## config.mk

```make
export PLATFORM = ihp-sg13g2
export DESIGN_NAME = sfx_mixer_flat
export DESIGN_NICKNAME = d
export VERILOG_FILES = /design/src/rtl/sfx_pkg.sv /design/src/rtl/sfx_mixer_if.sv /design/src/rtl/sfx_channel.sv /design/src/rtl/sfx_mixer.sv /design/src/flat_wrapper.sv
export SDC_FILE = /design/constraint.sdc
export NUM_CORES = 1
export LEC_CHECK = 0
export BUFFER_PORTS_ARGS = -buffer_cell sg13g2_buf_1
export CORE_MARGIN = 22
export CORE_UTILIZATION = 50
export CTS_BUF_LIST = sg13g2_buf_8 sg13g2_buf_16
export CTS_CLUSTER_DIAMETER = 100
export DETAILED_ROUTE_END_ITERATION = 8
export GPL_TIMING_DRIVEN = 0
export PLACE_DENSITY_LB_ADDON = 0.05
export SYNTH_ARGS = -nofsm -noshare
export SYNTH_HDL_FRONTEND = slang
export SYNTH_SLANG_ARGS = --single-unit
```

## constraint.sdc

```tcl
create_clock -name clk -period 6.26 [get_ports clk]
set_input_delay 1.252 -clock clk [delete_from_list [all_inputs] [get_ports clk]]
set_output_delay 1.252 -clock clk [all_outputs]
set_load 0.03 [all_outputs]
```

## src/rtl/sfx_pkg.sv

```systemverilog
// Shared types and the saturation helper for the sound-effect mixer.
package sfx_pkg;

  typedef enum logic [1:0] {M_WAIT, M_READ, M_SUM, M_WRITE} mix_state_t;
  typedef enum logic {CH_IDLE, CH_PLAY} ch_state_t;

  localparam int SAT_W = 64;

  // Clamp a wide signed value into the signed range of a w-bit sample.
  function automatic logic signed [SAT_W-1:0] sat_to_sample(
    input logic signed [SAT_W-1:0] v,
    input int unsigned             w
  );
    logic signed [SAT_W-1:0] hi, lo;
    hi = (64'sd1 <<< (w - 1)) - 64'sd1;
    lo = -hi - 64'sd1;
    if (v > hi) return hi;
    if (v < lo) return lo;
    return v;
  endfunction

endpackage

```

## src/rtl/sfx_mixer_if.sv

```systemverilog
// Codec write port: ready from the codec FIFO, stereo write strobe and data from the mixer.
interface sfx_mixer_if #(parameter int OUT_W = 32);
  logic             write_ready;
  logic             write;
  logic [OUT_W-1:0] writedata_left;
  logic [OUT_W-1:0] writedata_right;

  modport master (input write_ready, output write, writedata_left, writedata_right);
  modport slave  (output write_ready, input write, writedata_left, writedata_right);
endinterface

```

## src/rtl/sfx_channel.sv

```systemverilog
// One effect channel: start-request latch, idle/play FSM and ROM address counter.
module sfx_channel
  import sfx_pkg::*;
#(
  parameter int ADDR_W = 12
) (
  input  logic              clk,
  input  logic              rst,
  input  logic              i_trig,
  input  logic              i_consume,
  input  logic              i_advance,
  input  logic [ADDR_W-1:0] i_len,
  output logic [ADDR_W-1:0] o_addr,
  output logic              o_busy
);

  ch_state_t         r_state, w_state_nx;
  logic [ADDR_W-1:0] r_addr, w_addr_nx;
  logic              r_pend, w_pend_nx, w_start;

  always_ff @(posedge clk) begin
    if (!rst) begin
      r_state <= CH_IDLE;
      r_addr  <= '0;
      r_pend  <= 1'b0;
    end else begin
      r_state <= w_state_nx;
      r_addr  <= w_addr_nx;
      r_pend  <= w_pend_nx;
    end
  end

  // A trig landing on a consume cycle folds into the same start.
  always_comb begin
    w_start    = i_consume & (r_pend | i_trig);
    w_pend_nx  = i_consume ? 1'b0 : (r_pend | i_trig);
    w_state_nx = r_state;
    w_addr_nx  = r_addr;
    if (w_start) begin
      w_addr_nx  = '0;
      w_state_nx = (i_len == '0) ? CH_IDLE : CH_PLAY;
    end else if (i_advance && r_state == CH_PLAY) begin
      if (r_addr == i_len - ADDR_W'(1)) begin
        w_state_nx = CH_IDLE;
        w_addr_nx  = '0;
      end else begin
        w_addr_nx = r_addr + ADDR_W'(1);
      end
    end
  end

  assign o_addr = r_addr;
  assign o_busy = (r_state == CH_PLAY);

endmodule

```

## src/rtl/sfx_mixer.sv

```systemverilog
// Multi-channel effect player: frame FSM, saturating mix and codec write port.
// Define SFX_MIXER_GAIN_EN to add a per-channel 0..3 arithmetic right-shift (i_ch_shift).
module sfx_mixer
  import sfx_pkg::*;
#(
  parameter int NUM_CH   = 4,
  parameter int SAMPLE_W = 16,
  parameter int ADDR_W   = 12,
  parameter int OUT_W    = 32
) (
  input  logic                             clk,
  input  logic                             rst,
  input  logic [NUM_CH-1:0]                i_trig,
  input  logic [NUM_CH-1:0][ADDR_W-1:0]    i_ch_len,
`ifdef SFX_MIXER_GAIN_EN
  input  logic [NUM_CH-1:0][1:0]           i_ch_shift,
`endif
  output logic [NUM_CH-1:0][ADDR_W-1:0]    o_rom_addr,
  input  logic [NUM_CH-1:0][SAMPLE_W-1:0]  i_rom_q,
  output logic [NUM_CH-1:0]                o_busy,
  sfx_mixer_if.master                      cw
);

  localparam int SUM_W = SAMPLE_W + $clog2(NUM_CH) + 1;

  mix_state_t                r_mst, w_mst_nx;
  logic [OUT_W-1:0]          r_data;
  logic                      w_consume, w_advance;
  logic signed [SAMPLE_W-1:0] w_smp;
  logic signed [SUM_W-1:0]   w_sum;
  logic signed [SAT_W-1:0]   w_sat;
  logic [OUT_W-1:0]          w_word;

  assign w_consume = (r_mst == M_WAIT) || (r_mst == M_WRITE);
  assign w_advance = (r_mst == M_WRITE);

  for (genvar c = 0; c < NUM_CH; c++) begin : g_ch
    sfx_channel #(.ADDR_W(ADDR_W)) u_ch (
      .clk       (clk),
      .rst       (rst),
      .i_trig    (i_trig[c]),
      .i_consume (w_consume),
      .i_advance (w_advance),
      .i_len     (i_ch_len[c]),
      .o_addr    (o_rom_addr[c]),
      .o_busy    (o_busy[c])
    );
  end

  always_ff @(posedge clk) begin
    if (!rst) r_mst <= M_WAIT;
    else      r_mst <= w_mst_nx;
  end

  always_comb begin
    w_mst_nx = r_mst;
    case (r_mst)
      M_WAIT:  if (cw.write_ready) w_mst_nx = M_READ;
      M_READ:  w_mst_nx = M_SUM;
      M_SUM:   w_mst_nx = M_WRITE;
      M_WRITE: w_mst_nx = M_WAIT;
      default: w_mst_nx = M_WAIT;
    endcase
  end

  // Channel state cannot change between M_READ and M_SUM, so busy gates rom_q safely here.
  always_comb begin
    w_sum = '0;
    w_smp = '0;
    for (int c = 0; c < NUM_CH; c++) begin
      w_smp = $signed(i_rom_q[c]);
`ifdef SFX_MIXER_GAIN_EN
      w_smp = w_smp >>> i_ch_shift[c];
`endif
      if (o_busy[c]) w_sum = w_sum + SUM_W'(w_smp);
    end
  end

  assign w_sat  = sat_to_sample(SAT_W'(w_sum), SAMPLE_W);
  assign w_word = OUT_W'(w_sat << (OUT_W - SAMPLE_W));

  always_ff @(posedge clk) begin
    if (!rst)                r_data <= '0;
    else if (r_mst == M_SUM) r_data <= w_word;
  end

  assign cw.write           = (r_mst == M_WRITE);
  assign cw.writedata_left  = r_data;
  assign cw.writedata_right = r_data;

endmodule

```

## src/flat_wrapper.sv

```systemverilog
// flat-port wrapper written by rule: the top's interface ports become plain ports
module sfx_mixer_flat import sfx_pkg::*;
#(
  parameter int NUM_CH   = 4,
  parameter int SAMPLE_W = 16,
  parameter int ADDR_W   = 12,
  parameter int OUT_W    = 32
)
  (clk, rst, i_trig, i_ch_len, o_rom_addr, i_rom_q, o_busy, cw_write_ready, cw_write, cw_writedata_left, cw_writedata_right);
  sfx_mixer_if #(.OUT_W(OUT_W)) cw_i ();
  input  logic clk;
  input  logic rst;
  input  logic [NUM_CH-1:0] i_trig;
  input  logic [NUM_CH-1:0][ADDR_W-1:0] i_ch_len;
  output logic [NUM_CH-1:0][ADDR_W-1:0] o_rom_addr;
  input  logic [NUM_CH-1:0][SAMPLE_W-1:0] i_rom_q;
  output logic [NUM_CH-1:0] o_busy;
  input wire logic [$bits(cw_i.write_ready)-1:0] cw_write_ready;
  output wire logic [$bits(cw_i.write)-1:0] cw_write;
  output wire logic [$bits(cw_i.writedata_left)-1:0] cw_writedata_left;
  output wire logic [$bits(cw_i.writedata_right)-1:0] cw_writedata_right;
  assign cw_i.write_ready = cw_write_ready;
  assign cw_write = cw_i.write;
  assign cw_writedata_left = cw_i.writedata_left;
  assign cw_writedata_right = cw_i.writedata_right;
  sfx_mixer #(.NUM_CH(NUM_CH), .SAMPLE_W(SAMPLE_W), .ADDR_W(ADDR_W), .OUT_W(OUT_W)) u_core (.clk(clk), .rst(rst), .i_trig(i_trig), .i_ch_len(i_ch_len), .o_rom_addr(o_rom_addr), .i_rom_q(i_rom_q), .o_busy(o_busy), .cw(cw_i));
endmodule
```

; Yosys cells after proc, flatten, opt, wreduce, memory -nomap -nowiden
; Cells that the tools add are included.
[totals]
reg_bits = 74
inputBits = 119
out_inout_bits = 117
wordCells = 104
[classes]
n_addsub = 11
magnitude_cmp = 2
n_eq_ne = 8
n_mux = 33
bitwise_logic = 9
reduce_logical = 27
[ops]
columns = cell, n
row1 = 19-bit 2-to-1 mux, 4
row2 = 16-bit 2-to-1 mux, 4
row3 = 19-bit by 16-bit adder with 19-bit output, 3
row4 = "12-bit by 1-bit adder with 12-bit output, second input constant", 4
row5 = 12-bit equality test, 4
row6 = 12-bit zero test, 4
row7 = 12-bit 2-to-1 mux, 4
row8 = "12-bit by 1-bit subtractor with 12-bit output, second input constant", 4
row9 = "19-bit by 16-bit greater-than comparator with 1-bit output, second input constant", 1
row10 = "19-bit by 16-bit less-than comparator with 1-bit output, second input constant", 1
row11 = 1-bit 2-to-1 mux, 19
row12 = 2-bit nonzero test, 8
row13 = 2-bit OR reduction, 5
row14 = 2-bit one-hot mux with 4 select lines, 1
row15 = 2-bit AND reduction, 4
row16 = 1-bit AND, 4
row17 = "2-bit equality test, second input constant", 2
row18 = 1-bit logical AND, 4
row19 = 1-bit bitwise OR, 4
row20 = "2-bit by 1-bit equality test with 1-bit output, second input constant", 1
row21 = 2-bit zero test, 1
row22 = 2-bit 2-to-1 mux, 1
row23 = "2-bit inequality test, second input constant", 1
row24 = 1-bit logical OR, 1
row25 = 1-bit inverter, 1

; Longest topological paths before layout
; Gate-level depths: netlist of the first run.
[logic_depth]
depth_word = 12
mapped_depth = 32
ltp_nobuf = 21

; By module
; A second synthesis of the first run with hierarchy kept.
[hier_totals]
hier_cells = 1514
hier_area_um2 = 18618.4
[modules_own_cells]
columns = mod, n_inst, cells_per_inst, area_each_um2, seq_area_each_um2
row1 = sfx_mixer, 1, 1014, 10795.0, 881.8
row2 = sfx_channel, 4, 125, 1955.8, 685.8

; Least setup slack after synthesis of the first run
; Ideal clock, no wire load.
[synth_timing]
path_type = input-to-reg
from = input port i_rom_q[16] in the netlist's numbering
to = register u_core.r_data[24], in the netlist u_core.cw.writedata_left[24]
setup_time_ns = 0.123
t_arrival_ns = 4.603
required_ns = 6.137
setup_slack_ns = 1.534
path_stages = 29
n_path_buf = 8
path_cell_list = buf_8 > nand3_1 > a21o_1 > a221oi_1 > and2_1 > nand2b_1 > nand3_1 > buf_8 > a21oi_2 > buf_4 > nand4_1 > and4_1 > buf_4 > a221oi_1 > a221oi_1 > buf_4 > o21ai_1 > and2_1 > buf_8 > nor3_2 > xnor2_1 > and2_1 > a221oi_1 > buf_2 > a21oi_2 > nor4_2 > buf_8 > nand2b_1 > a21oi_2
[synth_via]
elab_chain_cells = 11
word_cells_on_any_way = 14
cone_classes = 3 x add/sub / 2 x order compare / 9 x mux
[synth_lines]
columns = item, line
row1 = "start, declared", flat_wrapper.sv:16  ; input logic [NUM_CH-1:0][SAMPLE_W-1:0] i_rom_q;
row2 = 19-bit by 16-bit adder with 19-bit output (*), sfx_mixer.sv:75  ; if (o_busy[c]) w_sum = w_sum + SUM_W'(w_smp);
row3 = 19-bit 2-to-1 mux (*), sfx_mixer.sv:75
row4 = 19-bit by 16-bit adder with 19-bit output, sfx_mixer.sv:75
row5 = 19-bit 2-to-1 mux (*), sfx_mixer.sv:75
row6 = 19-bit by 16-bit adder with 19-bit output, sfx_mixer.sv:75
row7 = 19-bit 2-to-1 mux (*), sfx_mixer.sv:75
row8 = 19-bit by 16-bit less-than comparator with 1-bit output, sfx_pkg.sv:18  ; if (v < lo) return lo;
row9 = 1-bit 2-to-1 mux (2 in a row), sfx_pkg.sv:18
row10 = 16-bit 2-to-1 mux, sfx_pkg.sv:19  ; return v;
row11 = 16-bit 2-to-1 mux (*), sfx_pkg.sv:18
row12 = "end signal, assigned", sfx_mixer.sv:84  ; else if (r_mst == M_SUM) r_data <= w_word;
row13 = "end, declared", sfx_mixer.sv:27  ; logic [OUT_W-1:0] r_data;
; Mark *: on every way between the ends. The rest lies on a longest branch, timed or not. The select of a mux whose other input is x is not followed.
; A chain may end at the register's enable or synchronous reset.

; Worst setup path after layout of the first run
[layout_timing]
from = input port i_rom_q[2] in the netlist's numbering
to = register u_core.r_data[26], in the netlist u_core.cw.writedata_left[26]
[layout_via]
elab_chain_cells = 12
word_cells_on_any_way = 15
cone_classes = 3 x add/sub / 2 x order compare / 10 x mux
[layout_lines]
columns = item, line
row1 = 19-bit 2-to-1 mux (*), sfx_mixer.sv:75
row2 = 19-bit by 16-bit adder with 19-bit output, sfx_mixer.sv:75
row3 = 19-bit 2-to-1 mux (*), sfx_mixer.sv:75
row4 = 19-bit by 16-bit adder with 19-bit output, sfx_mixer.sv:75
row5 = 19-bit 2-to-1 mux (*), sfx_mixer.sv:75
row6 = 19-bit by 16-bit adder with 19-bit output, sfx_mixer.sv:75
row7 = 19-bit 2-to-1 mux (*), sfx_mixer.sv:75
row8 = 19-bit by 16-bit less-than comparator with 1-bit output, sfx_pkg.sv:18
row9 = 1-bit 2-to-1 mux (2 in a row), sfx_pkg.sv:18
row10 = 16-bit 2-to-1 mux, sfx_pkg.sv:19
row11 = 16-bit 2-to-1 mux (*), sfx_pkg.sv:18
; Marks and branches as above.

==> results of run 1 <==
[metal layers]
layer   wire, um  vias to the layer above  part of all wire [%]  global-route usage [%]
Metal5        42                        -                  0.11                       0
Metal4      1380                        2                   3.7                   0.438
Metal3     16400                      201                    44                    15.9
Metal2     19700                     3999                    52                    25.6
Metal1         -                     4958                     -                       -
[sequential cells by signal, indices dropped and copies added (netlist names)]
| name | count |
|---|---|
| u_core.r_mst | 2 |
| u_core.g_ch.u_ch.o_addr | 48 |
| u_core.cw.writedata_left | 16 |
| u_core.g_ch.u_ch.r_pend | 4 |
| u_core.g_ch.u_ch.o_busy | 4 |
[area by class of cell]
type / instances / area, sq um
plain buffers: 139 / 1400
clock buffers: 17 / 749
clock inverters: 6 / 32.7
fillers: 1807 / 11900
inverters: 60 / 336
multi-input cells: 1000 / 10400
flip-flops and latches: 74 / 3630
tie cells: 106 / 769
repair buffers: 222 / 1610
[where the power goes]
part           total [uW]  internal (uW)  switching [uW]
combinational         591            244             346
sequential            673            664            8.81
clock                 551            385             165
[through the flow]
step	util, %	power [uW]
after floorplan	-	1120
after global placement	58.0	1240
after detailed placement	58.8	1260
after CTS	61.3	1820
after global routing	61.3	1910
final	61.3	1810
[cell usage after synthesis (all sizes together) (5+ instances only)]
cell	n
a21o	24
a21oi	73
a221oi	31
a22oi	23
and2	46
and3	15
and4	10
buf	139
dfrbpq	74
inv	60
mux2	29
nand2	97
nand2b	46
nand3	69
nand3b	8
nand4	32
nor2	144
nor2b	35
nor3	50
nor4	24
o21ai	79
or2	13
or3	5
or4	11
xnor2	84
xor2	51
[logic make-up after synthesis]
logic type,count (synthesis),share of synthesized area (%)
flip-flops,74,23.0
other,2,0.0919
AO/OA/AOI/OAI,230,15.6
XOR/XNOR,135,12.4
multiplexers,30,3.58
buffers and inverters,199,11.0
AND/OR/NAND/NOR,605,34.4
[how the worst max path moves through the flow]
| stage | to | slack (ns) | cells after the start |
|---|---|---|---|
| after floorplan | u_core.cw.writedata_left[24]$_SDFFE_PN0P_ | 1.53 | 29 |
| after global placement | u_core.cw.writedata_left[24]$_SDFFE_PN0P_ | 0.87 | 29 |
| after detailed placement | u_core.cw.writedata_left[26]$_SDFFE_PN0P_ | 0.29 | 33 |
| after CTS | u_core.cw.writedata_left[29]$_SDFFE_PN0P_ | 0.60 | 33 |
| after global routing | u_core.cw.writedata_left[29]$_SDFFE_PN0P_ | 0.19 | 33 |
| final | u_core.cw.writedata_left[26]$_SDFFE_PN0P_ | 0.58 | 33 |
==> flow_summary.yaml, run 1 <==
placed_design:
  port_buffers: 186
  placed_area_sq_um: 18200
  post-place-ws_ns: 0.288
  place.gp.congestion: 0.584
  dpl.cell_count: 1601
  hpwl_um: 32100
critical_path:
  worstSetupPathType: "in -> reg"
  startpoint_type: "input pin"
  crit_slowest_cell: "nor4_2"
  required_ns: 6.43
  path_buf_inv: 13
  cp.arrival_ns: 5.85
  rr_worst_depth: 33
  critPathCaptureType: "register"
  crit_start: "i_rom_q[2]"
  r2r_end: "u_core.cw.writedata_left[26]$_SDFFE_PN0P_"
  cpPeakStageDelay_ns: 0.33
  critPathMaxFanout: 8
  reg2reg_from: "u_core.g_ch[0].u_ch.o_busy$_SDFFE_PN0P_"
  ff2ff_setup_slack_ns: 1.29
  cpLargestDelayFamily: "buffers and inverters"
global_routing:
  grt_max_degree: 17
  grt_usage_pct: 10.2
  grt_pass1_wl_um: 58500
  gr-total-overflow: 0
  antenna_found_initial: 0
  first_global_vias: 9130
synthesis:
  syn_area_sq_um: 15800
  ys_top_cells_by_area: "dfrbpq_1 23%, xnor2_1 7.7%, nor2_1 6.6%"
  synth_top_area_share_pct: 23.0
  synth.distinct_cells: 44
  synth_seq_cells: 74
  synthCells: 1275
  ys_warn_count: 1
  syn_avg_cell_area_sq_um: 12.4
  synth_top_area_cell: "dfrbpq_1"
  ys.flop_type: "dfrbpq_1"
  synth-seq-area-share_pct: 23.0
clock_network:
  clock_latency_ns: 0.30
  ctsResizeCount: 0
  root_buffer: "buf_8"
  cts_hold_buf: 0
  clkSlewWorstSetupHoldPaths_ns: 0.03
  numCtsBuffers: 17
  cts.sinks: 74
  h-tree-depth: 4
  cts_tree: "built"
  clk_path_buf_depth: 2
  postCtsSetupBuffers: 0
status:
  status: "finished with violations"
  failed_checks: "max-fanout violations"
sta:
  worst_slew_pin_slew_ns: 0.345
  layout_min_cycle_time_ns: 5.68
  holdWs_ns: 0.305
  slew_headroom_pct: 86.2
  rsz0062_at_grt: "false"
  max_freq_mhz: 176
  slew_viol_final: 0
  setup_slack_ns: 0.578
  drv_fanout: 1
  period_share_pct: 90.8
  timing_hold_violations_final: 0
  tns_ns: 0
  fin_skew_ns: 0.00911
  setup_viol: 0
job:
  maxCapViolCount: 0
pwr:
  cellPowerDensity_nw_per_um2: 95.8
  power_leakage_uw: 0.818
  irDropWorstVdd_mv: 4.64
die:
  fp-row-count: 46
  die_h_um: 222
  start_util_pct: 51.2
  core_sq_um: 30900
  taps: 0
  die_w_um: 222
  boundaryPins: 236
  dieArea_sq_um: 49200
drt:
  num_vias: 9160
  drc: 0
  viasPerCell: 5.64
  wl_um: 37600
  wire_per_inst_um: 23.2
  final_antenna_net_count: 0
  first_pass_iters: 4
  first_iter_violations: 464
worst_hold_path:
  worstHoldEndpoint: "u_core.r_mst[0]$_SDFFE_PN0P_"
  hold_depth: 1
  worstHoldPathType: "reg -> reg"
  min_from: "u_core.r_mst[0]$_SDFFE_PN0P_"
cells_and_area:
  layout.nets: 1739
  area_growth_pct: 19.9
  final_common_cell: "buf_1"
  drive_gt1_share_pct: 5.23
  final_cell_area_sq_um: 18900
  n_antenna_cell: 0
  final_cell_mix: "326 x buf_1, 144 x nor2_1, 97 x nand2_1"
  final_cells: 1624
No activity file was read; power rests on OpenSTA's default activity.
==> inputs of run 2 (changes only) <==
--- a/config.mk
+++ b/config.mk
@@ -10,9 +10,10 @@
 export CORE_UTILIZATION = 50
 export CTS_BUF_LIST = sg13g2_buf_8 sg13g2_buf_16
 export CTS_CLUSTER_DIAMETER = 100
+export CTS_CLUSTER_SIZE = 5
 export DETAILED_ROUTE_END_ITERATION = 8
-export GPL_TIMING_DRIVEN = 0
 export PLACE_DENSITY_LB_ADDON = 0.05
+export RECOVER_POWER = 25
 export SYNTH_ARGS = -nofsm -noshare
 export SYNTH_HDL_FRONTEND = slang
 export SYNTH_SLANG_ARGS = --single-unit
==> run 2 against run 1 <==
The flow still finishes with violations (max-fanout violations); die area stayed put; worst hold slack got worse by 0.0075 ns; routed wire length shrank 7.4%; first-iteration DRC count shrank 5.2%; highest routed layer is now Metal4; critical path depth down 11; global-route usage fell by 0.77 points; fmax grew 1.0%; clock skew rose by 0.0054 ns; combinational power shrank 11%; largest cell class unchanged.
==> flow_summary.yaml, run 2 (same netlist as run 1, synthesis figures left out) <==
clock_network:
  cts_hold_buf: 0
  cts_tree: "built"
  postCtsSetupBuffers: 0
  clk_path_buf_depth: 2
  cts.sinks: 74
  ctsResizeCount: 0
  h-tree-depth: 4
  numCtsBuffers: 17
  clock_latency_ns: 0.30
  root_buffer: "buf_8"
  clkSlewWorstSetupHoldPaths_ns: 0.03
critical_path:
  startpoint_type: "input pin"
  cp.arrival_ns: 5.80
  r2r_end: "u_core.cw.writedata_left[30]$_SDFFE_PN0P_"
  critPathCaptureType: "register"
  rr_worst_depth: 23
  reg2reg_from: "u_core.g_ch[0].u_ch.o_busy$_SDFFE_PN0P_"
  crit_start: "i_rom_q[4]"
  cpPeakStageDelay_ns: 0.45
  ff2ff_setup_slack_ns: 1.33
  cp_common_cell: "a221oi_1"
  required_ns: 6.44
  critPathMaxFanout: 8
  crit_slowest_cell: "a221oi_1"
  critical_path.cell_chain: "buf_1 -> o21ai_1 -> nor4_1 -> a221oi_1 -> a21o_2 -> nand4_1 -> o21ai_1 -> nand4_1 -> and4_1 -> a221oi_1 -> a221oi_1 -> o21ai_1 -> and2_1 -> nor3_2 -> xnor2_1 -> and2_1 -> a221oi_1 -> and2_1 -> a21oi_1 -> a221oi_1 -> buf_1 -> a21oi_1"
  worstSetupPathType: "in -> reg"
  crit_end: "u_core.cw.writedata_left[30]$_SDFFE_PN0P_"
drt:
  wl_um: 34800
  final_antenna_net_count: 0
  viasPerCell: 5.77
  wire_per_inst_um: 23.1
  drc: 0
  first_iter_violations: 440
  num_vias: 8715
  drt-metal2-wl_um: 18600
  dr_wl_metal3_um: 15300
  first_pass_iters: 4
  wl_metal4_um: 933
sta:
  tns_ns: 0
  setup_viol: 0
  slew_viol_final: 0
  period_share_pct: 89.8
  layout_min_cycle_time_ns: 5.62
  fin_skew_ns: 0.0146
  timing_hold_violations_final: 0
  rsz0062_at_grt: "false"
  holdWs_ns: 0.298
  max_freq_mhz: 178
  worst_slew_pin_slew_ns: 0.521
  slew_headroom_pct: 79.2
  drv_fanout: 1
cells_and_area:
  final_common_cell: "buf_1"
  final_cell_mix: "246 x buf_1, 144 x nor2_1, 97 x nand2_1"
  largest_reg_flops: 48
  fill_cells: 1848
  drive_gt1_share_pct: 3.38
  layout.nets: 1625
  area_growth_pct: 12.3
  n_antenna_cell: 0
worst_hold_path:
  worstHoldPathType: "reg -> reg"
placed_design:
  place.gp.congestion: 0.590
  port_buffers: 203
  hpwl_um: 29700
global_routing:
  grt_usage_pct: 9.43
  grt_pass1_wl_um: 54400
  gr-total-overflow: 0
  antenna_found_initial: 0
  first_global_vias: 8690
  grt_max_degree: 17
die:
  fp-row-count: 46
  boundaryPins: 236
  core_sq_um: 30900
  taps: 0
  die_h_um: 222
  dieArea_sq_um: 49200
  start_util_pct: 51.2
  die_w_um: 222
pwr:
  irDropWorstVdd_mv: 1.60
  power_leakage_uw: 0.875
  cellPowerDensity_nw_per_um2: 98.3
status:
  failed_checks: "max-fanout violations"
  status: "finished with violations"
job:
  maxCapViolCount: 0
run 2: changes by cell type in the layout (fill, tap and decap cells not counted):
cell	delta
buf_1	-80
buf_8	-14
buf_4	-13
buf_2	-6
buf_16	-1
run 2: how the worst min path moves through the flow:
stage / endpoint / slack, ns / depth (start not counted) / start
after floorplan: u_core.r_mst[0]$_SDFFE_PN0P_ / 0.27 / 1 / u_core.r_mst[0]$_SDFFE_PN0P_
after global placement: u_core.r_mst[0]$_SDFFE_PN0P_ / 0.29 / 1 / u_core.r_mst[0]$_SDFFE_PN0P_
after detailed placement: u_core.r_mst[0]$_SDFFE_PN0P_ / 0.29 / 1 / u_core.r_mst[0]$_SDFFE_PN0P_
after CTS: u_core.r_mst[0]$_SDFFE_PN0P_ / 0.30 / 1 / u_core.r_mst[0]$_SDFFE_PN0P_
after global routing: u_core.r_mst[0]$_SDFFE_PN0P_ / 0.32 / 1 / u_core.r_mst[0]$_SDFFE_PN0P_
final: u_core.r_mst[0]$_SDFFE_PN0P_ / 0.30 / 1 / u_core.r_mst[0]$_SDFFE_PN0P_
run 2: report_power, final:
group / switching [uW] / internal, uW
logic: 325 / 199
clock network: 159 / 385
registers: 10.8 / 664
total: 495 / 1250
run 2: per-layer routing:
metal   part of all wire (%)  up-vias  track usage (%)
Metal2                    53     3808             23.5
Metal1                     -     4737                -
Metal5                     0        -                0
Metal4                   2.7        0            0.338
Metal3                    44      170             14.9
run 2: through the flow:
step | instances | total power (uW) | area, sq um | utilization [%] | worst slack, ns
final | 1510 | 1740 | 17700 | 57.5 | 0.636
after global routing | 1510 | 1840 | 17700 | 57.5 | 0.177
after CTS | 1510 | 1750 | 17700 | 57.5 | 0.697
after detailed placement | 1487 | 1200 | 17000 | 54.9 | 0.382
after global placement | 1487 | 1200 | 17000 | 54.9 | 0.521
after floorplan | 1379 | 1120 | 16600 | - | 1.53
run 2: worst max-delay path, delay by kind of cell:
family          cells  cell delay [ns]
xor+xnor            1             0.16
buf+inv             2             0.33
simple gates        8             1.23
compound gates     11             2.82
run 2: final cells by class:
type	count	area, sq um	area share [%]
Multi-Input combinational cell	1000	10400	58.7
Sequential cell	74	3630	20.4
Timing Repair Buffer	247	1810	10.2
Tie cell	106	769	4.34
Clock buffer	17	749	4.22
Inverter	60	336	1.89
Clock inverter	6	32.7	0.184
